--- src/rtl/seq_divider.sv ---
`default_nettype none
// ============================================================================
// Module   : seq_divider
// Purpose  : Sequential unsigned restoring divider. Produces one quotient bit
//            per clock using a start/busy/done handshake. Runs beside the
//            combinational array multiplier in the arithmetic datapath.
//
// Ports    : clk    in   1  clock, rising edge
//            rst    in   1  asynchronous, active-high reset
//            start  in   1  request, sampled only when not busy
//            a      in   W  dividend, sampled on the accepting edge
//            b      in   W  divisor, sampled on the accepting edge
//            busy   out  1  high while iterating
//            done   out  1  one-cycle pulse when quo/rem/dz are updated
//            quo    out  W  quotient, held until the next done
//            rem    out  W  remainder, held until the next done
//            dz     out  1  divide-by-zero flag, valid with done
//
// Options  : DIV_ZERO_FAST_EN - when defined, a zero divisor skips the
//            iteration and completes one cycle after acceptance without
//            raising busy. Results are identical in both builds.
//
// Revision : 1.0 - initial release
// ============================================================================
module seq_divider #(
    parameter int W = 4
) (
    input  logic         clk,
    input  logic         rst,
    input  logic         start,
    input  logic [W-1:0] a,
    input  logic [W-1:0] b,
    output logic         busy,
    output logic         done,
    output logic [W-1:0] quo,
    output logic [W-1:0] rem,
    output logic         dz
);

    localparam int CW = $clog2(W + 1);

    // Counter value seen on the final iteration edge.
    localparam logic [CW-1:0] c_last = CW'(W - 1);
    localparam logic [CW-1:0] c_one  = CW'(1);

    typedef enum logic [1:0] {
        S_IDLE = 2'd0,
        S_CALC = 2'd1,
        S_ZERO = 2'd2,
        S_DONE = 2'd3
    } state_t;

    state_t         r_state;

    // Partial remainder. The arithmetic P is W+1 bits wide, but its top bit
    // is always zero between iterations (P < b for non-zero b, and P holds a
    // prefix of a shorter than W bits when b is zero), so only the low W bits
    // are stored. The extra bit exists only in the trial subtraction below.
    logic [W-1:0]   r_p;
    logic [W-1:0]   r_q;     // dividend shifting out, quotient shifting in
    logic [W-1:0]   r_b;     // latched divisor
    logic [CW-1:0]  r_cnt;

    logic           r_busy;
    logic           r_done;
    logic [W-1:0]   r_quo;
    logic [W-1:0]   r_rem;
    logic           r_dz;

    // ------------------------------------------------------------------
    // One restoring step: shift P:Q left, trial-subtract the divisor and
    // keep the difference only when it is non-negative.
    // ------------------------------------------------------------------
    logic [W:0]     w_p_sh;
    logic [W-1:0]   w_q_sh;
    logic [W:0]     w_t;
    logic [W-1:0]   w_p_nxt;
    logic [W-1:0]   w_q_nxt;
    logic           w_fast_dz;

    always_comb begin
        w_p_sh  = {r_p, r_q[W-1]};
        w_q_sh  = {r_q[W-2:0], 1'b0};
        w_t     = w_p_sh - {1'b0, r_b};
        w_p_nxt = w_p_sh[W-1:0];
        w_q_nxt = w_q_sh;
        // Sign bit of the W+1-bit difference: clear means P >= b.
        if (!w_t[W]) begin
            w_p_nxt = w_t[W-1:0];
            w_q_nxt = {w_q_sh[W-1:1], 1'b1};
        end
    end

`ifdef DIV_ZERO_FAST_EN
    assign w_fast_dz = (b == '0);
`else
    assign w_fast_dz = 1'b0;
`endif

    // ------------------------------------------------------------------
    // Control FSM with registered outputs.
    // ------------------------------------------------------------------
    always_ff @(posedge clk or posedge rst) begin
        if (rst) begin
            r_state <= S_IDLE;
            r_p     <= '0;
            r_q     <= '0;
            r_b     <= '0;
            r_cnt   <= '0;
            r_busy  <= 1'b0;
            r_done  <= 1'b0;
            r_quo   <= '0;
            r_rem   <= '0;
            r_dz    <= 1'b0;
        end else begin
            case (r_state)
                // DONE behaves like IDLE for acceptance so that a request
                // arriving in the done cycle is taken back-to-back.
                S_IDLE, S_DONE: begin
                    r_done  <= 1'b0;
                    r_state <= S_IDLE;
                    if (start) begin
                        r_q   <= a;
                        r_b   <= b;
                        r_p   <= '0;
                        r_cnt <= '0;
                        if (w_fast_dz) begin
                            r_state <= S_ZERO;
                        end else begin
                            r_state <= S_CALC;
                            r_busy  <= 1'b1;
                        end
                    end
                end

                S_CALC: begin
                    r_p   <= w_p_nxt;
                    r_q   <= w_q_nxt;
                    r_cnt <= r_cnt + c_one;
                    if (r_cnt == c_last) begin
                        r_quo   <= w_q_nxt;
                        r_rem   <= w_p_nxt;
                        r_dz    <= (r_b == '0);
                        r_done  <= 1'b1;
                        r_busy  <= 1'b0;
                        r_state <= S_DONE;
                    end
                end

                // Zero-divisor shortcut: r_q still holds the dividend, which
                // is exactly the remainder the full iteration would produce.
                S_ZERO: begin
                    r_quo   <= '1;
                    r_rem   <= r_q;
                    r_dz    <= 1'b1;
                    r_done  <= 1'b1;
                    r_state <= S_DONE;
                end

                default: begin
                    r_state <= S_IDLE;
                    r_busy  <= 1'b0;
                    r_done  <= 1'b0;
                end
            endcase
        end
    end

    assign busy = r_busy;
    assign done = r_done;
    assign quo  = r_quo;
    assign rem  = r_rem;
    assign dz   = r_dz;

endmodule
`default_nettype wire

--- config.mk ---
export PLATFORM = asap7
export DESIGN_NAME = seq_divider
export DESIGN_NICKNAME = d
export VERILOG_FILES = /design/src/rtl/seq_divider.sv
export SDC_FILE = /design/constraint.sdc
export NUM_CORES = 1
export LEC_CHECK = 0
export ABC_AREA = 0
export BUFFER_PORTS_ARGS = -buffer_cell BUFx3_ASAP7_75t_R
export CAP_MARGIN = 20
export CORE_ASPECT_RATIO = 1.25
export CORE_MARGIN = 2
export CORE_UTILIZATION = 45
export CORNER = TC
export CTS_BUF_LIST = BUFx16f_ASAP7_75t_R
export CTS_CLUSTER_SIZE = 30
export DETAILED_ROUTE_END_ITERATION = 12
export HOLD_SLACK_MARGIN = 5.0
export MAX_ROUTING_LAYER = M5
export PLACE_DENSITY = 0.64
export SLEW_MARGIN = 20
export SYNTH_ARGS = -nofsm -noshare
export SYNTH_HDL_FRONTEND = slang
export SYNTH_SLANG_ARGS = --single-unit
--- constraint.sdc ---
# times in ps, capacitances in fF
create_clock -name clk -period 510 [get_ports clk]
set_clock_uncertainty 20 [all_clocks]
set_input_delay 127.5 -clock clk [delete_from_list [all_inputs] [get_ports clk]]
set_output_delay 127.5 -clock clk [all_outputs]
set_load 2 [all_outputs]
# Word level (Yosys, flattened, before mapping)
# Index checks and enable logic that the tools add are counted.
# W data, S select, Z words.
dict set report word_totals {
  reg_bits 28
  inputBits 11
  output_inout_bits 11
  wordCells 49
}
dict set report op_classes {
  addsub 2
  n_eq_ne 6
  muxes 22
  reduce_logical 9
}
# operator n
set op_table {}
lappend op_table {{$pmux W4 S2} 4}
lappend op_table {{$mux W4} 5}
lappend op_table {{$mux W1} 6}
lappend op_table {{$pmux W2 S3} 1}
lappend op_table {{$pmux W3 S2} 1}
lappend op_table {{$reduce_and A2 Y1} 3}
lappend op_table {{$sub A5 B4 Y5} 1}
lappend op_table {{$eq A2 B2 Y1 const B} 2}
lappend op_table {{$logic_not A4 Y1} 1}
lappend op_table {{$ne A2 B2 Y1 const B} 2}
lappend op_table {{$pmux W1 S2} 2}
lappend op_table {{$reduce_bool A2 Y1} 2}
lappend op_table {{$add A3 B1 Y3 const B} 1}
lappend op_table {{$eq A3 B2 Y1 const B} 1}
lappend op_table {{$mux W3} 1}
lappend op_table {{$pmux W1 S3} 1}
lappend op_table {{$reduce_and A3 Y1} 1}
lappend op_table {{$eq A2 B1 Y1 const B} 1}
lappend op_table {{$logic_not A2 Y1} 1}
lappend op_table {{$mux W2} 1}
lappend op_table {{$reduce_or A2 Y1} 1}

# Depth between registers and ports, before layout
# Gate-level depths: netlist of the first run.
dict set report depth {
  depth_word 4
  ltp_mapped 9
  ltp_nobuf 9
}

# Least setup slack after synthesis of the first run
# Ideal clock, no wire load.
dict set report synth_timing {
  kind {flip-flop to flip-flop}
  from {reg r_q[3]}
  to {reg r_p[3]}
  setup_ps 22.0
  arrival_ps 328.5
  t_required_ps 468.0
  setup_slack_ps 139.5
  stages_incl_launch_ff 10
  n_path_buf 0
  period_less_slack_ps 370.5
  cell_sequence {DFFASRHQNx1 INVx1 NOR2x1 FAx1 OR2x2 AO221x2 AO21x2 AND3x2 XNOR2x1 AO32x1}
}
dict set report synth_via {
  elab_chain_cells 3
}
# element line
set synth_rtl {}
lappend synth_rtl {{from (decl)} 60} ;# logic [W-1:0] r_q;
lappend synth_rtl {{from (signal assigned)} 138} ;# r_q <= w_q_nxt;
lappend synth_rtl {{$sub A5 B4 Y5} 84} ;# w_t = w_p_sh - {1'b0, r_b};
lappend synth_rtl {{$mux W4} 88} ;# if (!w_t[W]) begin
lappend synth_rtl {{$pmux W4 S2} 116} ;# case (r_state)
lappend synth_rtl {{to (signal assigned)} 137} ;# r_p <= w_p_nxt;
lappend synth_rtl {{to (decl)} 59} ;# logic [W-1:0] r_p;
# No other way between the ends.
# A chain may end at the register's enable or synchronous reset.

# Final worst setup path of the first run
# Same ends and word-level chain as after synthesis.

==> summary.md, run 1 <==
| Metric | Value |
|---|---|
| Status | `finished, final reports clean` |
| First-pass GRT wire length | `670 um` |
| CTS resizes | `0` |
| DRT antenna net count | `0` |
| Largest net degree at the start of global routing | `28` |
| Lkg Pwr | `roughly 0.017 uW` |
| Synth cell types | `34` |
| Hold Path Sink | `quo[3]$_DFFE_PP0P_` |
| Setup TNS | `0 ps` |
| Yosys reg bits | `27` |
| Starting density of the core | `about 48%` |
| Worst Path Arrival | `~400 ps` |
| Gr ovfl total | `0` |
| DR DRC count | `0` |
| FMAX | `2560 MHz` |
| Commonest non-fill, non-tap cells in the layout | `27 x DFFASRHQNx1, 27 x TIEHIx1, 22 x INVx1` |
| Drt first pass iters | `2` |
| Die area | `roughly 120 um2` |
| Antenna cells | `0` |
| Clock-pin slew on the worst setup and hold paths | `about 12 ps` |
| Synthesized area per cell | `0.149 um2` |
| WL final | `407 um` |
| Die outline width | `just over 10 um` |
| Fin. max-slew vios | `0` |
| R2R depth | `9` |
| Cell Count, Final, Fillers Out | `about 240` |
| Slew margin rel. | `roughly 28%` |
| Synth-to-Final Area Change | `23.8%` |
| Worst reg-to-reg setup slack | `120 ps` |
| Vias | `~1.4k` |
| CTS tree | `built` |
| Req. time, crit path | `between 500 and 600 ps` |
| Fin crit share | `76.5%` |
| GR Util All Layers | `5.68%` |
| PortBufs | `21` |
| Share of cells above drive strength 1 | `29.6%` |
| Slowest stage delay, CP | `around 75 ps` |
| DP HPWL | `roughly 310 um` |
| Total Power | `between 400 and 500 uW` |
| Post-synthesis cell count | `143` |
| MaxCap Viol Count | `0` |
| Crit path time final | `between 300 and 400 ps` |
| Final Net Count | `203` |
| R2r endpoint | `r_p[3]$_DFFE_PP0P_` |
| Multi-input gate area | `roughly 9.6 um2` |
| Hold path startpoint | `quo[3]$_DFFE_PP0P_` |
| CP Max Fanout | `5` |
| DIE HEIGHT | `between 10 and 15 um` |
| Syn Std Cell Area | `approximately 21 um2` |
| RSZ-0062 raised after global routing | `false` |
| Post-CTS Hold Buffers | `0` |
| Register area | `around 10 um2` |
| Post-DR vias/cell | `between 5 and 6` |
| Hold Crit Depth | `1` |
| Rows | `27` |
| CTS buffer count | `3` |
| Worst path slowest cell | `DFFASRHQNx1` |
| Sequential area share after synthesis | `approximately 48%` |
| Vias in the first global route | `between 1k and 1.5k` |
| Clock Tree Root | `BUFx16f` |
| Synth warnings | `1` |
| Core area | `about 44 um2` |
| Pwr dens | `about 17000 nW/um2` |
| Iter 0 DRT Violations | `34` |
| Worst setup EP type | `flip-flop` |
| I/O pin cnt | `22` |
| Dpl cells | `~240` |
| Worst Hold Class | `reg2reg` |
| Final RePlAce weighted congestion | `0.546` |
| Post-DR wirelength/cell | `1.67 um` |
| Worst skew pair latency | `between 30 and 40 ps` |
| Filler cells | `251` |
| Max VDD drop | `about 2800 uV` |
| Origin of the critical flop-to-flop path | `r_q[3]$_DFFE_PP0P_` |
| CP top delay family | `compound AO/OA/AOI/OAI gates` |
| H-tree depth | `1` |
| Worst slew pin tran | `232 ps` |
| Setup Crit Path Kind | `reg2reg` |
| Post-layout util | `between 50% and 60%` |
| Sink Count | `27` |
| Clock Path Buffers | `2` |
| Worst setup SP type | `flip-flop` |
| Setup Viol. Count Final | `0` |
| Fin. Hold Viols | `0` |
| CP Cell Sequence | `INVx1 > NOR2x1 > FAx1 > OR2x2 > AO221x2 > AO21x2 > AND3x2 > XNOR2x1 > AO32x1` |
| Setup Fix Bufs, Post-CTS | `0` |
| Worst Path Buf+Inv | `1` |
==> cell type report <==
| class | instances | share of cell area, % |
|---|---|---|
| Clock buffer | 3 | 3.64 |
| Clock inverter | 1 | 0.165 |
| Inverter | 23 | 3.97 |
| Multi-Input combinational cell | 87 | 36.2 |
| Sequential cell | 27 | 38.7 |
| Tap cell | 54 | 5.95 |
| Tie cell | 27 | 4.47 |
| Timing Repair Buffer | 21 | 6.95 |
==> how the worst max path moves through the flow <==
stage | slack [ps] | end | cells past startpoint | from
global route | 109 | r_p[3]$_DFFE_PP0P_ | 9 | r_q[3]$_DFFE_PP0P_
CTS | 121 | r_p[3]$_DFFE_PP0P_ | 9 | r_q[3]$_DFFE_PP0P_
global placement | 130 | r_p[3]$_DFFE_PP0P_ | 9 | r_q[3]$_DFFE_PP0P_
finish | 120 | r_p[3]$_DFFE_PP0P_ | 9 | r_q[3]$_DFFE_PP0P_
floorplan | 140 | r_p[3]$_DFFE_PP0P_ | 9 | r_q[3]$_DFFE_PP0P_
detailed placement | 121 | r_p[3]$_DFFE_PP0P_ | 9 | r_q[3]$_DFFE_PP0P_
==> metal layers <==
metal  vias up  track usage, %  wire (um)
M4          10            1.42         40
M1         542               -          -
M5           0            1.42         14
M6           0               -          0
M7           -               -          0
M2         792            9.79        156
M3          72            8.59        196
==> through the flow <==
step	instance area, um2	hold WS [ps]	worst slack [ps]
floorplan	22.5	35.0	140
global placement	25.4	36.7	130
detailed placement	25.4	37.7	121
CTS	26.4	37.5	121
global route	26.4	39.2	109
finish	26.4	36.9	120
==> state kept, by name (all words and copies together), names as in the netlist <==
register	count
r_q	4
rem	4
r_state	2
r_b	4
dz	1
quo	4
r_p	4
r_cnt	3
busy	1
==> cell usage after synthesis <==
cell type    number  share of area (%)
OR2x2             2               0.82
BUFx6f            1               0.68
TIEHIx1           1               0.20
NAND3x2           1                1.4
INVx1            21                4.3
XNOR2x1           1               0.82
AO221x2           1               0.75
NAND2x2           2                1.4
OAI21x1           3                1.6
AOI21x1           8                4.4
AO32x2            1               0.61
BUFx2             2               0.68
OAI22x1           5                3.4
OA211x2           4                2.2
XNOR2x2           1               0.75
AND2x2            4                1.6
INVx3             1               0.34
AND4x1            1               0.48
AO221x1           1               0.68
BUFx3             2               0.82
OA21x2            9                4.3
NOR2x1            4                1.6
FAx1              2                1.9
OR3x2             1               0.48
AO32x1            3                1.6
DFFASRHQNx1      27                 48
AO21x1            8                3.3
NAND2x1          11                4.5
AND4x2            2                1.1
AO21x2            1               0.48
AND3x2            1               0.48
OR3x1             3                1.2
AND3x1            7                2.9
INVx2             1               0.27
==> power breakdown <==
| part | internal (uW) | total, uW | switching, uW |
|---|---|---|---|
| sequential | 111 | 145 | 34.5 |
| combinational | 116 | 233 | 117 |
| clock | 41.2 | 63.3 | 22.1 |
==> worst register-to-register path, delay by kind of cell (launching register included) <==
kind                     cells  stage delay, ps
XOR/XNOR                     1              23
AND/OR/NAND/NOR              3              89
AO/OA/AOI/OAI                3              94
flip-flops                   1              75
adder cells (fa/ha/maj)      1              43
buffers and inverters        1              27
==> cells by family after synthesis <==
family	synth area share, %
AO/OA/AOI/OAI	23.3
XOR/XNOR	1.57
adder cells (fa/ha/maj)	1.91
buffers and inverters	7.10
flip-flops	47.9
other	0.205
AND/OR/NAND/NOR	18.0
No activity file was read; power rests on OpenSTA's default activity.
==> run 2, diff against run 1 <==
==> constraint.sdc (replaced) <==
# times in ps, capacitances in fF
create_clock -name clk -period 390 [get_ports clk]
set_clock_uncertainty 20 [all_clocks]
set_input_delay 97.5 -clock clk [delete_from_list [all_inputs] [get_ports clk]]
set_output_delay 97.5 -clock clk [all_outputs]
set_load 2 [all_outputs]
==> run 2 against run 1 <==
Net effect: wire length decreased by 0.49%; flip-flop and latch count did not move; final cell count up 2.1%; critical path depth did not move; sequential power increased by 28%; total power is 32% higher.
==> summary.md, run 2 (synthesis gave the netlist of run 1 again) <==
| Metric | Value |
|---|---|
| Worst slew pin tran | `roughly 130 ps` |
| Total Power | `~580 uW` |
| Commonest non-fill, non-tap cells in the layout | `27 x DFFASRHQNx1, 27 x TIEHIx1, 26 x BUFx3` |
| Fin. Hold Viols | `0` |
| Final RePlAce weighted congestion | `between 0.5 and 0.6` |
| WL M4 | `approximately 31 um` |
| Clock-pin slew on the worst setup and hold paths | `roughly 12 ps` |
| Pwr dens | `~22000 nW/um2` |
| CTS tree | `built` |
| Post-DR vias/cell | `approximately 5.7` |
| Die outline width | `between 10 and 15 um` |
| Sequential power share | `31.7%` |
| Clock share of power | `approximately 14%` |
| Largest net degree at the start of global routing | `17` |
| Setup Viol. Count Final | `0` |
| Switching portion of total power | `~39%` |
| Slew margin rel. | `58.0%` |
| Setup TNS | `0 ps` |
| Gr ovfl total | `0` |
| Worst Hold Class | `reg2reg` |
| Filler cells | `240` |
| WL final | `approximately 410 um` |
| Vias in the first global route | `around 1.3k` |
| Drt first pass iters | `2` |
| Origin of the critical flop-to-flop path | `r_q[3]$_DFFE_PP0P_` |
| CP startpoint | `r_q[3]$_DFFE_PP0P_` |
| CTS buffer count | `3` |
| GR Util All Layers | `5.73%` |
| Rows | `27` |
| Clock Tree Root | `BUFx16f` |
| Share of cells above drive strength 1 | `between 30% and 40%` |
| Cell Count, Final, Fillers Out | `248` |
| MaxCap Viol Count | `0` |
| Clock Path Buffers | `2` |
| Cell Int Power | `between 300 and 400 uW` |
| Setup Crit Path Kind | `reg2reg` |
| Max VDD drop | `between 3000 and 4000 uV` |
| Req. time, crit path | `390 ps` |
| Multi-input gate area | `around 9.6 um2` |
| Post-layout util | `approximately three fifths` |
| Fin. max-slew vios | `0` |
| RSZ-0062 raised after global routing | `false` |
| Core area | `~44 um2` |
| First-pass GRT wire length | `roughly 670 um` |
| Fin crit share | `between 90 and 100%` |
| DR DRC count | `0` |
| DRT antenna net count | `0` |
| Dpl cells | `244` |
| Hold Crit Depth | `1` |
| R2R depth | `9` |
| Post-CTS Hold Buffers | `0` |
| Worst Path Arrival | `360 ps` |
| DRT M2 WL | `166 um` |
| Hold Path Sink | `quo[3]$_DFFE_PP0P_` |
| DIE HEIGHT | `11.7 um` |
| Final Net Count | `208` |
| Setup Fix Bufs, Post-CTS | `0` |
| DP HPWL | `320 um` |
| Crit path time final | `approximately 360 ps` |
| Iter 0 DRT Violations | `53` |
| Worst skew pair latency | `38 ps` |
| Starting density of the core | `slightly below 50%` |
| PortBufs | `21` |
| Worst setup SP type | `flip-flop` |
| Antenna cells | `0` |
| M3 WL | `192 um` |
| CTS resizes | `0` |
| FMAX | `about 2800 MHz` |
| Status | `finished, final reports clean` |
| Worst setup EP type | `flip-flop` |
| Synth-to-Final Area Change | `25.9%` |
| Vias | `around 1.4k` |
| P_sw | `226 uW` |
| Worst reg-to-reg setup slack | `around 29 ps` |
| Post-DR wirelength/cell | `about 1.6 um` |
| H-tree depth | `1` |
| Lkg Pwr | `between 0.015 and 0.02 uW` |
| Die area | `between 100 and 150 um2` |
| Sink Count | `27` |
| CP Max Fanout | `5` |
| R2r endpoint | `r_p[3]$_DFFE_PP0P_` |
| I/O pin cnt | `22` |
| Register area | `10.2 um2` |
| Logic pwr share | `around 54%` |
| Highest routed layer | `M5` |
| Hold path startpoint | `quo[3]$_DFFE_PP0P_` |
[run 2: worst max path at each step]
stage / end / slack (ps) / depth (start not counted)
after floorplan: r_p[3]$_DFFE_PP0P_ / 20 / 9
after global placement: r_p[3]$_DFFE_PP0P_ / 33 / 9
after detailed placement: r_p[3]$_DFFE_PP0P_ / 25 / 9
after CTS: r_p[3]$_DFFE_PP0P_ / 29 / 9
after global routing: r_p[3]$_DFFE_PP0P_ / 16 / 9
final: r_p[3]$_DFFE_PP0P_ / 29 / 9
[run 2: area by class of cell]
class | count | area share, %
tap | 54 | 5.86
timing repair buffer | 26 | 8.46
clock inverter | 1 | 0.163
multi-input combinational | 87 | 35.6
sequential | 27 | 38.1
inverter | 23 | 3.90
clock buffer | 3 | 3.58
tie | 27 | 4.39
[run 2: power groups by stage]
stage	logic, uW	registers [uW]	clock network, uW
2_1_floorplan	265	183	0
3_3_place_gp	313	187	0
3_5_place_dp	316	187	0
4_1_cts	317	186	83.6
5_1_grt	333	189	86.4
6_report	315	185	83.1
[run 2: layer usage]
metal	global-route usage, %	vias to the layer above
M7	-	-
M6	-	0
M5	1.53	0
M4	1.67	10
M3	8.21	68
M2	10.1	791
M1	-	552
[run 2: worst max-delay path, stage by stage, from the launching register on]
cell	delay (ps)
DFFASRHQNx1	60
INVx1	21
NOR2x1	21
FAx1	40
OR2x2	32
AO221x2	35
AO21x2	32
AND3x2	33
XNOR2x1	23
AO32x1	26
[run 2: through the flow]
step / cell area [um2] / worst slack [ps] / hold WS, ps
2_1_floorplan: 22.5 / 19.5 / 35.0
3_3_place_gp: 25.9 / 32.8 / 36.7
3_5_place_dp: 25.9 / 25.3 / 37.4
4_1_cts: 26.9 / 28.6 / 37.1
5_1_grt: 26.9 / 15.8 / 39.4
6_report: 26.9 / 29.3 / 37.0
==> run 3, diff against run 2 <==
--- a/config.mk
+++ b/config.mk
@@ -6,7 +6,6 @@
 export NUM_CORES = 1
 export LEC_CHECK = 0
 export ABC_AREA = 0
-export BUFFER_PORTS_ARGS = -buffer_cell BUFx3_ASAP7_75t_R
 export CAP_MARGIN = 20
 export CORE_ASPECT_RATIO = 1.25
 export CORE_MARGIN = 2
@@ -15,9 +14,10 @@
 export CTS_BUF_LIST = BUFx16f_ASAP7_75t_R
 export CTS_CLUSTER_SIZE = 30
 export DETAILED_ROUTE_END_ITERATION = 12
+export DONT_BUFFER_PORTS = 1
 export HOLD_SLACK_MARGIN = 5.0
 export MAX_ROUTING_LAYER = M5
-export PLACE_DENSITY = 0.64
+export PLACE_DENSITY = 0.6
 export SLEW_MARGIN = 20
 export SYNTH_ARGS = -nofsm -noshare
 export SYNTH_HDL_FRONTEND = slang
==> run 3 against run 2 <==
Net effect: final area decreased by 7.2%; core utilization decreased by 4.3 points; global-route usage decreased by 0.33 points; sequential share of layout area increased by 2.9 points; worst hold slack improved by 0.28 ps; setup slack got worse by 3.3 ps; die area unchanged; non-clock buffer count decreased by 22; largest power group unchanged; maximum frequency decreased by 0.90%.
==> summary.md, run 3 (synthesis gave the netlist of run 1 again) <==
| Metric | Value |
|---|---|
| DRT antenna net count | `0` |
| Clock Path Buffers | `2` |
| Fin crit share | `between 90% and 100%` |
| FMAX | `2750 MHz` |
| Fin. Hold Viols | `0` |
| Starting density of the core | `about half` |
| Hold path startpoint | `busy$_DFFE_PP0P_` |
| DR DRC count | `0` |
| Die outline width | `a little over 10 um` |
| Origin of the critical flop-to-flop path | `r_q[3]$_DFFE_PP0P_` |
| Fin. max-slew vios | `0` |
| I/O pin cnt | `22` |
| Final Net Count | `roughly 190` |
| Worst Path Arrival | `362 ps` |
| Worst reg-to-reg setup slack | `~26 ps` |
| First-pass GRT wire length | `between 600 and 700 um` |
| Slew margin rel. | `approximately 29%` |
| Switching portion of total power | `a little under 40%` |
| MaxCap Viol Count | `0` |
| Antenna cells | `0` |
| Share of cells above drive strength 1 | `about 23%` |
| Post-DR wirelength/cell | `roughly 1.7 um` |
| GR Util All Layers | `between 5 and 6%` |
| Worst skew pair latency | `~38 ps` |
| CP Max Fanout | `5` |
| Gr ovfl total | `0` |
| CTS resizes | `0` |
| Crit path time final | `364 ps` |
| M3 WL | `around 180 um` |
| CTS tree | `built` |
| Req. time, crit path | `388 ps` |
| Largest net degree at the start of global routing | `28` |
| Cell Int Power | `roughly 340 uW` |
| Rows | `27` |
| Sequential power share | `33.1%` |
| Setup Viol. Count Final | `0` |
| Post-DR vias/cell | `6.10` |
| DRT M2 WL | `~160 um` |
| Worst setup EP type | `flip-flop` |
| Drt first pass iters | `3` |
| Clock-pin slew on the worst setup and hold paths | `roughly 12 ps` |
| Iter 0 DRT Violations | `45` |
| Setup Crit Path Kind | `reg2reg` |
| Multi-input gate area | `9.56 um2` |
| WL final | `just under 400 um` |
| Lkg Pwr | `between 0.015 and 0.02 uW` |
| R2R depth | `9` |
| Worst slew pin tran | `roughly 230 ps` |
| PortBufs | `0` |
| WL M4 | `36 um` |
| R2r endpoint | `r_p[3]$_DFFE_PP0P_` |
| Hold Path Sink | `busy$_DFFE_PP0P_` |
| Setup Fix Bufs, Post-CTS | `0` |
| Die area | `about 120 um2` |
| Status | `finished, final reports clean` |
| Worst path slowest cell | `DFFASRHQNx1` |
| Clock share of power | `14.8%` |
| Worst setup SP type | `flip-flop` |
| RSZ-0062 raised after global routing | `false` |
| Setup WS pre-CTS | `roughly 27 ps` |
| Setup TNS | `0 ps` |
| Final RePlAce weighted congestion | `about 0.53` |
| CP Cell Sequence | `INVx1 > NOR2x1 > FAx1 > OR2x2 > AO221x2 > AO21x2 > AND3x2 > XNOR2x1 > AO32x1` |
| H-tree depth | `1` |
| Logic pwr share | `a little over half` |
| Filler cells | `around 240` |
| Register area | `between 10 and 15 um2` |
| Commonest non-fill, non-tap cells in the layout | `27 x DFFASRHQNx1, 27 x TIEHIx1, 22 x INVx1` |
| Max VDD drop | `roughly 4200 uV` |
| Sink Count | `27` |
| Synth-to-Final Area Change | `16.9%` |
| Vias | `about 1.4k` |
| Pwr dens | `around 22000 nW/um2` |
| Final setup margin | `26.1 ps` |
| CTS buffer count | `3` |
| Worst Hold Class | `reg2reg` |
| Clock Tree Root | `BUFx16f` |
| DP HPWL | `between 300 and 400 um` |
| P_sw | `223 uW` |
| DIE HEIGHT | `roughly 12 um` |
| Slowest stage delay, CP | `60 ps` |
| Core area | `44.5 um2` |
| Vias in the first global route | `roughly 1.3k` |
| Post-CTS Hold Buffers | `0` |
| Hold Crit Depth | `1` |
## run 3: changes by cell type in the layout (fill, tap and decap cells not counted)
cell / delta
BUFx3: -22
## run 3: power groups by stage
stage / Sequential [uW] / Combinational (uW) / Clock (uW)
global placement: 187 / 289 / 0
detailed placement: 187 / 291 / 0
finish: 185 / 291 / 82.9
floorplan: 183 / 265 / 0
global route: 189 / 306 / 85.7
CTS: 186 / 292 / 83.2
## run 3: layout make-up
| type | count | share of cell area [%] |
|---|---|---|
| Clock buffer | 3 | 3.86 |
| Multi-Input combinational cell | 87 | 38.3 |
| Sequential cell | 27 | 41.0 |
| Timing Repair Buffer | 4 | 1.40 |
| Inverter | 23 | 4.21 |
| Clock inverter | 1 | 0.175 |
| Tap cell | 54 | 6.31 |
| Tie cell | 27 | 4.73 |
## run 3: metal layers
layer | share of wire (%) | track usage [%] | up-vias
M2 | 40 | 9.59 | 791
M1 | - | - | 508
M5 | 4.1 | 1.53 | 0
M6 | 0 | - | 0
M3 | 46 | 7.54 | 67
M7 | 0 | - | -
M4 | 9.1 | 1.70 | 12
## run 3: worst max-delay path by stage
| stage | from | to | slack [ps] | cells past startpoint |
|---|---|---|---|---|
| floorplan | r_q[3]$_DFFE_PP0P_ | r_p[3]$_DFFE_PP0P_ | 20 | 9 |
| global route | r_q[3]$_DFFE_PP0P_ | r_p[3]$_DFFE_PP0P_ | 13 | 9 |
| detailed placement | r_q[3]$_DFFE_PP0P_ | r_p[3]$_DFFE_PP0P_ | 27 | 9 |
| global placement | r_q[3]$_DFFE_PP0P_ | r_p[3]$_DFFE_PP0P_ | 32 | 9 |
| finish | r_q[3]$_DFFE_PP0P_ | r_p[3]$_DFFE_PP0P_ | 26 | 9 |
| CTS | r_q[3]$_DFFE_PP0P_ | r_p[3]$_DFFE_PP0P_ | 27 | 9 |
## run 3: metrics by stage
step	cells	hold WS (ps)	cell area, um2	total power (uW)	utilization, %
after detailed placement	222	37.7	24.0	478	53.9
after floorplan	169	35.0	22.5	448	-
after global placement	222	36.8	24.0	476	53.9
final	226	37.2	25.0	560	56.1
after CTS	226	37.6	25.0	561	56.1
after global routing	226	39.7	25.0	581	56.1
## run 3: critical path, delay by kind of cell (launching register included)
kind | cells | cell delay (ps)
compound gates | 3 | 92
xor+xnor | 1 | 23
fa+ha+maj | 1 | 40
buf+inv | 1 | 21
flops | 1 | 60
simple gates | 3 | 86
